`src/rtl/dmem_pkg.sv`:
```
// Shared types and defaults for the RISC SPM data-memory port.
// Contents: FSM state encoding, default data/address widths, wait counter width,
// and the even-parity helper used when DMEM_PARITY_EN is defined.
package dmem_pkg;

    localparam int unsigned DMEM_DATA_W = 8;
    localparam int unsigned DMEM_ADDR_W = 8;
    localparam int unsigned DMEM_CNT_W  = 4;

    typedef enum logic [1:0] {
        S_IDLE = 2'b00,
        S_WAIT = 2'b01,
        S_DONE = 2'b10
    } dmem_state_t;

    // Bit that makes data plus parity contain an even number of ones.
    function automatic logic even_parity(input logic [DMEM_DATA_W-1:0] d);
        return ^d;
    endfunction

endpackage

```
`src/rtl/dmem_array.sv`:
```
// Data storage for data_mem_port: synchronous write, registered read port.
// Ports:
//   clk, rst_n   clock, async active-low reset (read register only; array not reset)
//   i_wr_en      write i_wdata to i_addr on this edge
//   i_rd_en      capture word at i_addr into o_rdata on this edge
//   i_addr       word address
//   i_wdata      store data
//   o_rdata      last read word, holds between reads
//   o_par_err    one-cycle pulse with a read whose stored parity mismatches
// Optional feature macro: DMEM_PARITY_EN adds a parity column and check.
module dmem_array
    import dmem_pkg::*;
#(
    parameter int unsigned DATA_W = DMEM_DATA_W,
    parameter int unsigned DEPTH  = 64,
    parameter int unsigned AW     = $clog2(DEPTH)
) (
    input  logic              clk,
    input  logic              rst_n,
    input  logic              i_wr_en,
    input  logic              i_rd_en,
    input  logic [AW-1:0]     i_addr,
    input  logic [DATA_W-1:0] i_wdata,
    output logic [DATA_W-1:0] o_rdata,
    output logic              o_par_err
);

    logic [DATA_W-1:0] r_mem [DEPTH];
    logic [DATA_W-1:0] r_rdata;

    // Storage columns are intentionally not reset.
    always_ff @(posedge clk) begin
        if (i_wr_en) begin
            r_mem[i_addr] <= i_wdata;
        end
    end

    always_ff @(posedge clk or negedge rst_n) begin
        if (!rst_n) begin
            r_rdata <= '0;
        end else if (i_rd_en) begin
            r_rdata <= r_mem[i_addr];
        end
    end

    assign o_rdata = r_rdata;

`ifdef DMEM_PARITY_EN
    logic r_par [DEPTH];
    logic r_par_err;

    always_ff @(posedge clk) begin
        if (i_wr_en) begin
            r_par[i_addr] <= even_parity(i_wdata);
        end
    end

    // Flag is raised in the same cycle the read data becomes visible.
    always_ff @(posedge clk or negedge rst_n) begin
        if (!rst_n) begin
            r_par_err <= 1'b0;
        end else begin
            r_par_err <= i_rd_en && (even_parity(r_mem[i_addr]) != r_par[i_addr]);
        end
    end

    assign o_par_err = r_par_err;
`else
    assign o_par_err = 1'b0;
`endif

endmodule

```
`src/rtl/data_mem_port.sv`:
```
// Multi-cycle data-memory port of the 8-bit RISC SPM.
// Accepts one load/store in IDLE, models slow memory with WAIT_STATES extra cycles,
// then pulses mem_ready. Rejected requests (rd+wr collision, address >= DEPTH) pulse mem_err.
// Ports:
//   clk, rst_n          clock, async active-low reset
//   mem_rd, mem_wr      load / store request, sampled only in IDLE
//   mem_addr, mem_wdata address and store data, captured on acceptance
//   mem_rdata           last load result (to write-back mux input 2)
//   mem_busy            high from the cycle after acceptance until ready
//   mem_ready           one-cycle completion pulse
//   mem_err             one-cycle rejection pulse (and parity-error pulse with ready)
// Optional feature macro: DMEM_PARITY_EN (per-word even parity, checked on loads).
module data_mem_port
    import dmem_pkg::*;
#(
    parameter int unsigned DATA_W      = DMEM_DATA_W,
    parameter int unsigned ADDR_W      = DMEM_ADDR_W,
    parameter int unsigned DEPTH       = 64,
    parameter int unsigned WAIT_STATES = 2
) (
    input  logic              clk,
    input  logic              rst_n,
    input  logic              mem_rd,
    input  logic              mem_wr,
    input  logic [ADDR_W-1:0] mem_addr,
    input  logic [DATA_W-1:0] mem_wdata,
    output logic [DATA_W-1:0] mem_rdata,
    output logic              mem_busy,
    output logic              mem_ready,
    output logic              mem_err
);

    localparam int unsigned AW    = $clog2(DEPTH);
    localparam int unsigned CNT_W = DMEM_CNT_W;

    dmem_state_t       r_state;
    dmem_state_t       w_next_state;
    logic [CNT_W-1:0]  r_cnt;
    logic              r_is_wr;
    logic [AW-1:0]     r_addr;
    logic [DATA_W-1:0] r_wdata;
    logic              r_busy;
    logic              r_ready;
    logic              r_err;

    logic              w_in_range;
    logic              w_accept;
    logic              w_reject;
    logic              w_enter_done;
    logic              w_op_wr;
    logic [AW-1:0]     w_arr_addr;
    logic [DATA_W-1:0] w_arr_wdata;
    logic              w_par_err;

    assign w_in_range = (32'(mem_addr) < DEPTH);

    // Next-state and accept/reject decode.
    always_comb begin
        w_next_state = r_state;
        w_accept     = 1'b0;
        w_reject     = 1'b0;
        case (r_state)
            S_IDLE: begin
                if (mem_rd || mem_wr) begin
                    if ((mem_rd && mem_wr) || !w_in_range) begin
                        w_reject = 1'b1;
                    end else begin
                        w_accept     = 1'b1;
                        w_next_state = (WAIT_STATES == 0) ? S_DONE : S_WAIT;
                    end
                end
            end
            S_WAIT: begin
                if (r_cnt == CNT_W'(1)) begin
                    w_next_state = S_DONE;
                end
            end
            S_DONE:  w_next_state = S_IDLE;
            default: w_next_state = S_IDLE;
        endcase
    end

    // With zero wait states the access happens on the accepting edge, before the
    // capture registers are loaded, so the live inputs are forwarded.
    assign w_enter_done = (w_next_state == S_DONE) && (r_state != S_DONE);
    assign w_op_wr      = (r_state == S_IDLE) ? mem_wr : r_is_wr;
    assign w_arr_addr   = (r_state == S_IDLE) ? mem_addr[AW-1:0] : r_addr;
    assign w_arr_wdata  = (r_state == S_IDLE) ? mem_wdata : r_wdata;

    always_ff @(posedge clk or negedge rst_n) begin
        if (!rst_n) begin
            r_state <= S_IDLE;
            r_cnt   <= '0;
            r_is_wr <= 1'b0;
            r_addr  <= '0;
            r_wdata <= '0;
            r_busy  <= 1'b0;
            r_ready <= 1'b0;
            r_err   <= 1'b0;
        end else begin
            r_state <= w_next_state;
            r_busy  <= (w_next_state != S_IDLE);
            r_ready <= (w_next_state == S_DONE);
            r_err   <= w_reject;
            if (w_accept) begin
                r_cnt   <= CNT_W'(WAIT_STATES);
                r_is_wr <= mem_wr;
                r_addr  <= mem_addr[AW-1:0];
                r_wdata <= mem_wdata;
            end else if (r_state == S_WAIT) begin
                r_cnt <= r_cnt - CNT_W'(1);
            end
        end
    end

    dmem_array #(
        .DATA_W (DATA_W),
        .DEPTH  (DEPTH),
        .AW     (AW)
    ) u_array (
        .clk       (clk),
        .rst_n     (rst_n),
        .i_wr_en   (w_enter_done && w_op_wr),
        .i_rd_en   (w_enter_done && !w_op_wr),
        .i_addr    (w_arr_addr),
        .i_wdata   (w_arr_wdata),
        .o_rdata   (mem_rdata),
        .o_par_err (w_par_err)
    );

    assign mem_busy  = r_busy;
    assign mem_ready = r_ready;
    assign mem_err   = r_err || w_par_err;

endmodule

```
`config.mk`:
```
export PLATFORM = ihp-sg13g2
export DESIGN_NAME = data_mem_port
export DESIGN_NICKNAME = d
export VERILOG_FILES = /design/src/rtl/dmem_pkg.sv /design/src/rtl/dmem_array.sv /design/src/rtl/data_mem_port.sv
export SDC_FILE = /design/constraint.sdc
export NUM_CORES = 1
export LEC_CHECK = 0
export BUFFER_PORTS_ARGS = -buffer_cell sg13g2_buf_2
export CAP_MARGIN = 10
export CORE_MARGIN = 25
export CORE_UTILIZATION = 60
export CTS_BUF_LIST = sg13g2_buf_8
export DETAILED_ROUTE_END_ITERATION = 16
export GPL_ROUTABILITY_DRIVEN = 0
export PLACE_DENSITY = 0.92
export SLEW_MARGIN = 20
export SYNTH_ARGS = -nofsm -noshare
export SYNTH_HDL_FRONTEND = slang
export SYNTH_SLANG_ARGS = --single-unit
```
`constraint.sdc`:
```
create_clock -name clk -period 4.05 [get_ports clk]
set_clock_uncertainty 0.05 [all_clocks]
set_input_delay 0.2025 -clock clk [delete_from_list [all_inputs] [get_ports clk]]
set_output_delay 0.2025 -clock clk [all_outputs]
set_load 0.1 [all_outputs]
```
==> results.json, run 1 <==
{
  "status": "finished with violations",
  "failed_checks": "fanout limit",
  "pin_count": 31,
  "slew_headroom_pct": 55.6,
  "nets": 3305,
  "timing.final.crit_share_pct": 73.5,
  "ys_warn_count": 1,
  "path_clk_slew_ps": 40,
  "crit_buf_inv": 2,
  "dr_wl_metal4_um": 12800,
  "yosys.area.top_type": "dfrbpq_1",
  "routed-wl-metal3_um": 45400,
  "grt.overflow.total": 0,
  "rows": 74,
  "final_hold_viol_count": 0,
  "cts_tree": "built",
  "grt_pass1_wl_um": 165000,
  "final_antenna_net_count": 0,
  "cp_top_family": "simple AND/OR/NAND/NOR gates",
  "dp_hpwl_um": 82200,
  "leakage_nw": 2000,
  "yosysMostFrequentCell": "nor2_1",
  "finalWirelength_um": 110000,
  "cts_buffer_depth": 3,
  "drv_fanout": 1,
  "port_buffers": 30,
  "design.core.area_mm2": 0.0788,
  "slowest_stage": "nand2_1",
  "start_util_pct": 60.8,
  "cts_max_level": 4,
  "fin_crit_ps": 2980,
  "yosysSeqAreaShare_pct": 55.5,
  "synth_area_mm2": 0.0479,
  "maxCapViolations": 0,
  "power_density_mw_per_mm2": 297,
  "syn_to_final_growth_pct": 8.82,
  "insertion_delay_ps": 360,
  "slowest_delay_ps": 720,
  "tightestPinTransition_ps": 1110,
  "die_w_um": 333,
  "grt_max_degree": 17,
  "synth.area.top_cells": "dfrbpq_1 (56%), a21oi_1 (10%), nor2_1 (9.1%)",
  "rsz0062_at_grt": "no",
  "synth_commonest_cells": "nor2_1 (599), a21oi_1 (552), dfrbpq_1 (543)",
  "antenna_found_initial": 0,
  "final_max_slew_viol_count": 0,
  "tap_cells": 0,
  "path_max_fanout": 8,
  "setup_viol": 0,
  "synthFlopType": "dfrbpq_1",
  "via_count": 22700,
  "n_antenna_cell": 0,
  "crit_path_end_kind": "flop",
  "ir_worst_vdd_v": 0.00359,
  "cts_sinks": 543,
  "max_freq_ghz": 0.336,
  "grtUsageTotal_pct": 12.7,
  "post-cts-setup-buffer-count": 0,
  "cts_root_buf": "buf_8",
  "synth_top_area_share_pct": 55.5,
  "drive_gt1_share_pct": 4.04,
  "tns_ps": 0,
  "crit_arrival_ps": 3150,
  "viasPerCell": 6.90,
  "start_kind": "flop",
  "final_core_util_pct": 66.2,
  "synth_cell_types": 32,
  "worstHoldPathType": "primary input to flop",
  "path_class": "flop to flop",
  "drt_iter0_markers": 2421,
  "die-area_mm2": 0.111,
  "drc": 0,
  "die_h_um": 333,
  "metal2Wirelength_um": 51000,
  "grt_pass1_vias": 21700,
  "synth_cells": 2645,
  "first_pass_iters": 5,
  "syn_area_per_cell_um2": 18.1,
  "cp.required_ps": 4230,
  "wire_per_inst_um": 33.5,
  "crit_chain": "or2_1, buf_1, mux2_1, nor2b_1, nand2_1, nor2_1, buf_1, nor2_1, a21oi_1",
  "cts_buffers": 85,
  "ys_seq_elements": 543
}
==> through the flow <==
step | cell area (µm²) | cells | hold WS, ps | total power, mW | setup slack, ps
2_1_floorplan | 51600 | 3156 | 216 | 11.2 | 2030
3_5_place_dp | 49600 | 3186 | 239 | 12.2 | 1190
6_report | 52100 | 3296 | 64.1 | 15.5 | 1070
3_3_place_gp | 49600 | 3186 | 228 | 12.1 | 1330
4_1_cts | 52100 | 3295 | 14.8 | 15.3 | 1200
5_1_grt | 52100 | 3296 | 9.93 | 15.9 | 909
==> power breakdown <==
part | switching, mW | internal (mW) | total, mW
combinational | 2.44 | 0.973 | 3.41
sequential | 0.415 | 8.52 | 8.93
clock | 1.38 | 1.76 | 3.14
total | 4.23 | 11.3 | 15.5
==> final timing paths <==
check	start	to	slack (ps)	cells past startpoint
setup / recovery	mem_ready	u_array.r_mem[34][5]	1070	9
hold / removal	mem_addr[5]	r_addr[5]	60	2
setup reg to reg	mem_ready	u_array.r_mem[34][5]	1070	9
hold reg to reg	u_array.r_mem[7][3]	u_array.r_mem[7][3]	250	2
max in group asynchronous	rst_n	u_array.o_rdata[4]	2680	5
min in group asynchronous	rst_n	mem_busy	420	2
==> flip-flops by register name, summed over array words and instances (netlist names), 4 cells and up <==
register and cells:
u_array.r_mem 512, r_wdata 8, u_array.o_rdata 8, r_addr 6, r_cnt 4
==> per-layer routing <==
layer | share of wire (%) | global-route usage (%) | vias to the layer above
Metal4 | 12 | 2.28 | 144
Metal2 | 46 | 31.0 | 10600
Metal1 | - | - | 10400
Metal3 | 41 | 18.7 | 1596
Metal5 | 1.1 | 0.258 | -
==> repair_timing <==
| item | 4_1_cts | 5_1_grt |
|---|---|---|
| hold buffers | 11 | 1 |
| hold endpoints to repair | 16 | 1 |
| setup endpoints to repair | 0 | 0 |
| gates resized for setup | 0 | 0 |
==> cell families (layout without fill, tap and decap cells) <==
group / count (synthesis) / count (layout) / share of synthesized area [%]
and+or+nand+nor: 856 / 856 / 14.2
other: 1 / 512 / 0.0152
AOI/OAI and AO/OA: 797 / 797 / 16.2
buffers and inverters: 332 / 472 / 9.65
muxes: 113 / 113 / 4.28
DFF: 543 / 543 / 55.5
xor gates and xnor gates: 3 / 3 / 0.0909
==> cell usage in the layout (no fill, tap or decap), drive strengths merged <==
master / Yosys / routed
and2: 47 / 47
nand3: 20 / 20
nand4: 34 / 34
or3: 1 / 1
dlygate4sd3: 0 / 12
a22oi: 186 / 186
a221oi: 37 / 37
dfrbpq: 543 / 543
or2: 18 / 18
nand2b: 15 / 15
and3: 14 / 14
o21ai: 17 / 17
nand2: 56 / 56
tiehi: 1 / 512
a21oi: 552 / 552
xor2: 3 / 3
inv: 18 / 19
mux2: 113 / 113
nor2: 599 / 599
and4: 7 / 7
nor3: 22 / 22
a21o: 5 / 5
nand3b: 3 / 3
buf: 314 / 441
nor4: 12 / 12
nor2b: 8 / 8
==> layout make-up <==
type / count / area [µm²]
Multi-Input combinational cell: 1769 / 16700
Fill cell: 3463 / 26700
Timing Repair Buffer: 356 / 2750
Tie cell: 512 / 3720
Clock buffer: 97 / 2290
Clock inverter: 1 / 5.44
Inverter: 18 / 98.0
Sequential cell: 543 / 26600
Note: power is estimated with default switching activity, not from simulation.
==> inputs of run 2 (changes only) <==
--- a/config.mk
+++ b/config.mk
@@ -5,14 +5,15 @@
 export SDC_FILE = /design/constraint.sdc
 export NUM_CORES = 1
 export LEC_CHECK = 0
+export ABC_AREA = 1
 export BUFFER_PORTS_ARGS = -buffer_cell sg13g2_buf_2
 export CAP_MARGIN = 10
 export CORE_MARGIN = 25
-export CORE_UTILIZATION = 60
+export CORE_UTILIZATION = 57
 export CTS_BUF_LIST = sg13g2_buf_8
 export DETAILED_ROUTE_END_ITERATION = 16
 export GPL_ROUTABILITY_DRIVEN = 0
-export PLACE_DENSITY = 0.92
+export PLACE_DENSITY = 0.91
 export SLEW_MARGIN = 20
 export SYNTH_ARGS = -nofsm -noshare
 export SYNTH_HDL_FRONTEND = slang
==> constraint.sdc (replaced) <==
create_clock -name clk -period 2.7 [get_ports clk]
set_clock_uncertainty 0.05 [all_clocks]
set_input_delay 0.135 -clock clk [delete_from_list [all_inputs] [get_ports clk]]
set_output_delay 0.135 -clock clk [all_outputs]
set_load 0.1 [all_outputs]
==> results.json, run 2 <==
{
  "dp_cells": 3766,
  "tap_cells": 0,
  "maxCapViolations": 0,
  "dp_hpwl_um": 80000,
  "start_kind": "flop",
  "design.core.area_mm2": 0.0879,
  "largest_reg_flops": 512,
  "yosysMostFrequentCell": "nand2_1",
  "cts_buffer_depth": 3,
  "hold_depth": 5,
  "die-area_mm2": 0.121,
  "fin_area_mm2": 0.0548,
  "final_core_util_pct": 62.3,
  "path_clk_slew_ps": 30,
  "ys_warn_count": 1,
  "synth_top_area_share_pct": 52.4,
  "fin_crit_ps": 2600,
  "cts_sinks": 543,
  "path_max_fanout": 8,
  "power_density_mw_per_mm2": 387,
  "grt.overflow.total": 0,
  "drv_fanout": 1,
  "status": "finished with violations",
  "leakage_nw": 2380,
  "viasPerCell": 6.06,
  "cts_tree": "built",
  "yosysSeqAreaShare_pct": 52.4,
  "cts_max_level": 4,
  "die_w_um": 349,
  "final_hold_viol_count": 0,
  "grt_pass1_wl_um": 160000,
  "first_pass_iters": 5,
  "failed_checks": "fanout limit",
  "start_util_pct": 57.8,
  "final_cell_mix": "nand2_1 (1053), o21ai_1 (652), dfrbpq_1 (543)",
  "synth_area_mm2": 0.0508,
  "final_max_slew_viol_count": 0,
  "largest_register": "u_array.r_mem",
  "cts_buffers": 85,
  "final_cells": 3884,
  "synth_commonest_cells": "nand2_1 (1053), o21ai_1 (652), dfrbpq_1 (543)",
  "layout_commonest_cell": "nand2_1",
  "setup_viol": 0,
  "synth_cell_types": 25,
  "drc": 0,
  "max_freq_ghz": 0.385,
  "rows": 78,
  "placed_area_mm2": 0.0521,
  "drt_iter0_markers": 2101,
  "final_antenna_net_count": 0,
  "timing.final.crit_share_pct": 96.2,
  "n_fill_cell": 4282,
  "crit_arrival_ps": 2760,
  "worstHoldPathType": "primary input to flop",
  "wire_per_inst_um": 27.4,
  "synthFlopType": "dfrbpq_1",
  "crit_path_end_kind": "flop",
  "path_class": "flop to flop",
  "n_antenna_cell": 0,
  "drive_gt1_share_pct": 7.52,
  "via_count": 23600,
  "cp.required_ps": 2870,
  "cts_root_buf": "buf_8",
  "tightestPinTransition_ps": 873,
  "syn_to_final_growth_pct": 7.80,
  "yosys.area.top_type": "dfrbpq_1",
  "hold_ws_ps": 89.3,
  "slew_headroom_pct": 65.2,
  "synth.area.top_cells": "dfrbpq_1 (52%), nand2_1 (15%), o21ai_1 (12%)",
  "reg2regPathDepth": 11,
  "nets": 3893,
  "grtUsageTotal_pct": 11.2,
  "insertion_delay_ps": 360,
  "finalWirelength_um": 107000,
  "grt_pass1_vias": 22300,
  "grt_max_degree": 17,
  "ys_seq_elements": 543,
  "die_h_um": 349,
  "antenna_found_initial": 0,
  "ir_worst_vdd_v": 0.0184,
  "pin_count": 31,
  "synth_cells": 3169,
  "syn_area_per_cell_um2": 16.0,
  "finalPower_mw": 21.2,
  "port_buffers": 30
}
[run 2: changes by cell type after synthesis, moves of 34 or more]
cell and change:
buf_1 -36, and2_1 -47, nor2_1 -451, nand2_2 +51, nand4_1 -34, buf_8 +39
nand3_1 +157, o21ai_1 +635, nand2_1 +999, inv_1 +127, mux2_1 -113, a221oi_1 -37
a22oi_1 -180, a21oi_1 -538
[run 2: through the flow]
stage | TNS, ps | setup slack (ps)
2_1_floorplan | 0 | 832
3_3_place_gp | 0 | 149
3_5_place_dp | 0 | 95.2
4_1_cts | 0 | 84.5
5_1_grt | -28.5 | -15.1
6_report | 0 | 102
[run 2: final timing paths]
check,slack [ps],start,to
max,100,mem_ready,u_array.r_mem[25][7]
min,90,mem_addr[7],r_cnt[2]
max reg2reg,100,mem_ready,u_array.r_mem[25][7]
min reg2reg,240,u_array.r_mem[25][0],u_array.r_mem[25][0]
max in group asynchronous,1640,rst_n,u_array.o_rdata[7]
min in group asynchronous,300,rst_n,r_wdata[3]
[run 2: repair_timing]
item | 4_1_cts | 5_1_grt
gates resized for setup | 0 | 3
hold buffers | 18 | 0
endpoints found under the hold margin | 19 | 0
setup buffers | 0 | 2
endpoints found under the setup margin | 0 | 37
[run 2: layout make-up]
| type | instances | area (µm²) | area share (%) |
|---|---|---|---|
| clock buffers | 97 | 2290 | 4.18 |
| clock inverters | 1 | 5.44 | 0.00994 |
| inverters | 147 | 807 | 1.47 |
| multi-input cells | 2178 | 18000 | 32.8 |
| flip-flops and latches | 543 | 26600 | 48.6 |
| tie cells | 512 | 3720 | 6.78 |
| repair buffers | 406 | 3370 | 6.15 |
[run 2: cells by family after synthesis]
group           after synthesis  share of synthesized area, %
other cells                   1                        0.0143
flops                       543                          52.4
compound gates              682                          12.3
simple gates               1496                          23.1
buf+inv                     447                          12.3
[run 2: power by group]
group	internal [mW]	switching, mW	total (mW)
Combinational	0.994	3.73	4.73
Sequential	11.6	0.203	11.8
Clock	2.64	2.05	4.69
[run 2: layer usage]
metal	wire length (µm)	share of wire [%]	global-route usage (%)
Metal5	748	0.70	0.148
Metal3	45900	43	17.4
Metal4	10600	10	1.26
Metal2	49300	46	27.1
[run 2: critical path: stages, from the launching register on]
cell and delay (ps):
dfrbpq_1 250, nor2_2 80, buf_1 150, buf_1 180
nor2b_2 80, nor2_2 100, nor2_2 250, nand2_2 270
nor2_2 370, nand2_1 340, buf_1 190, o21ai_1 140
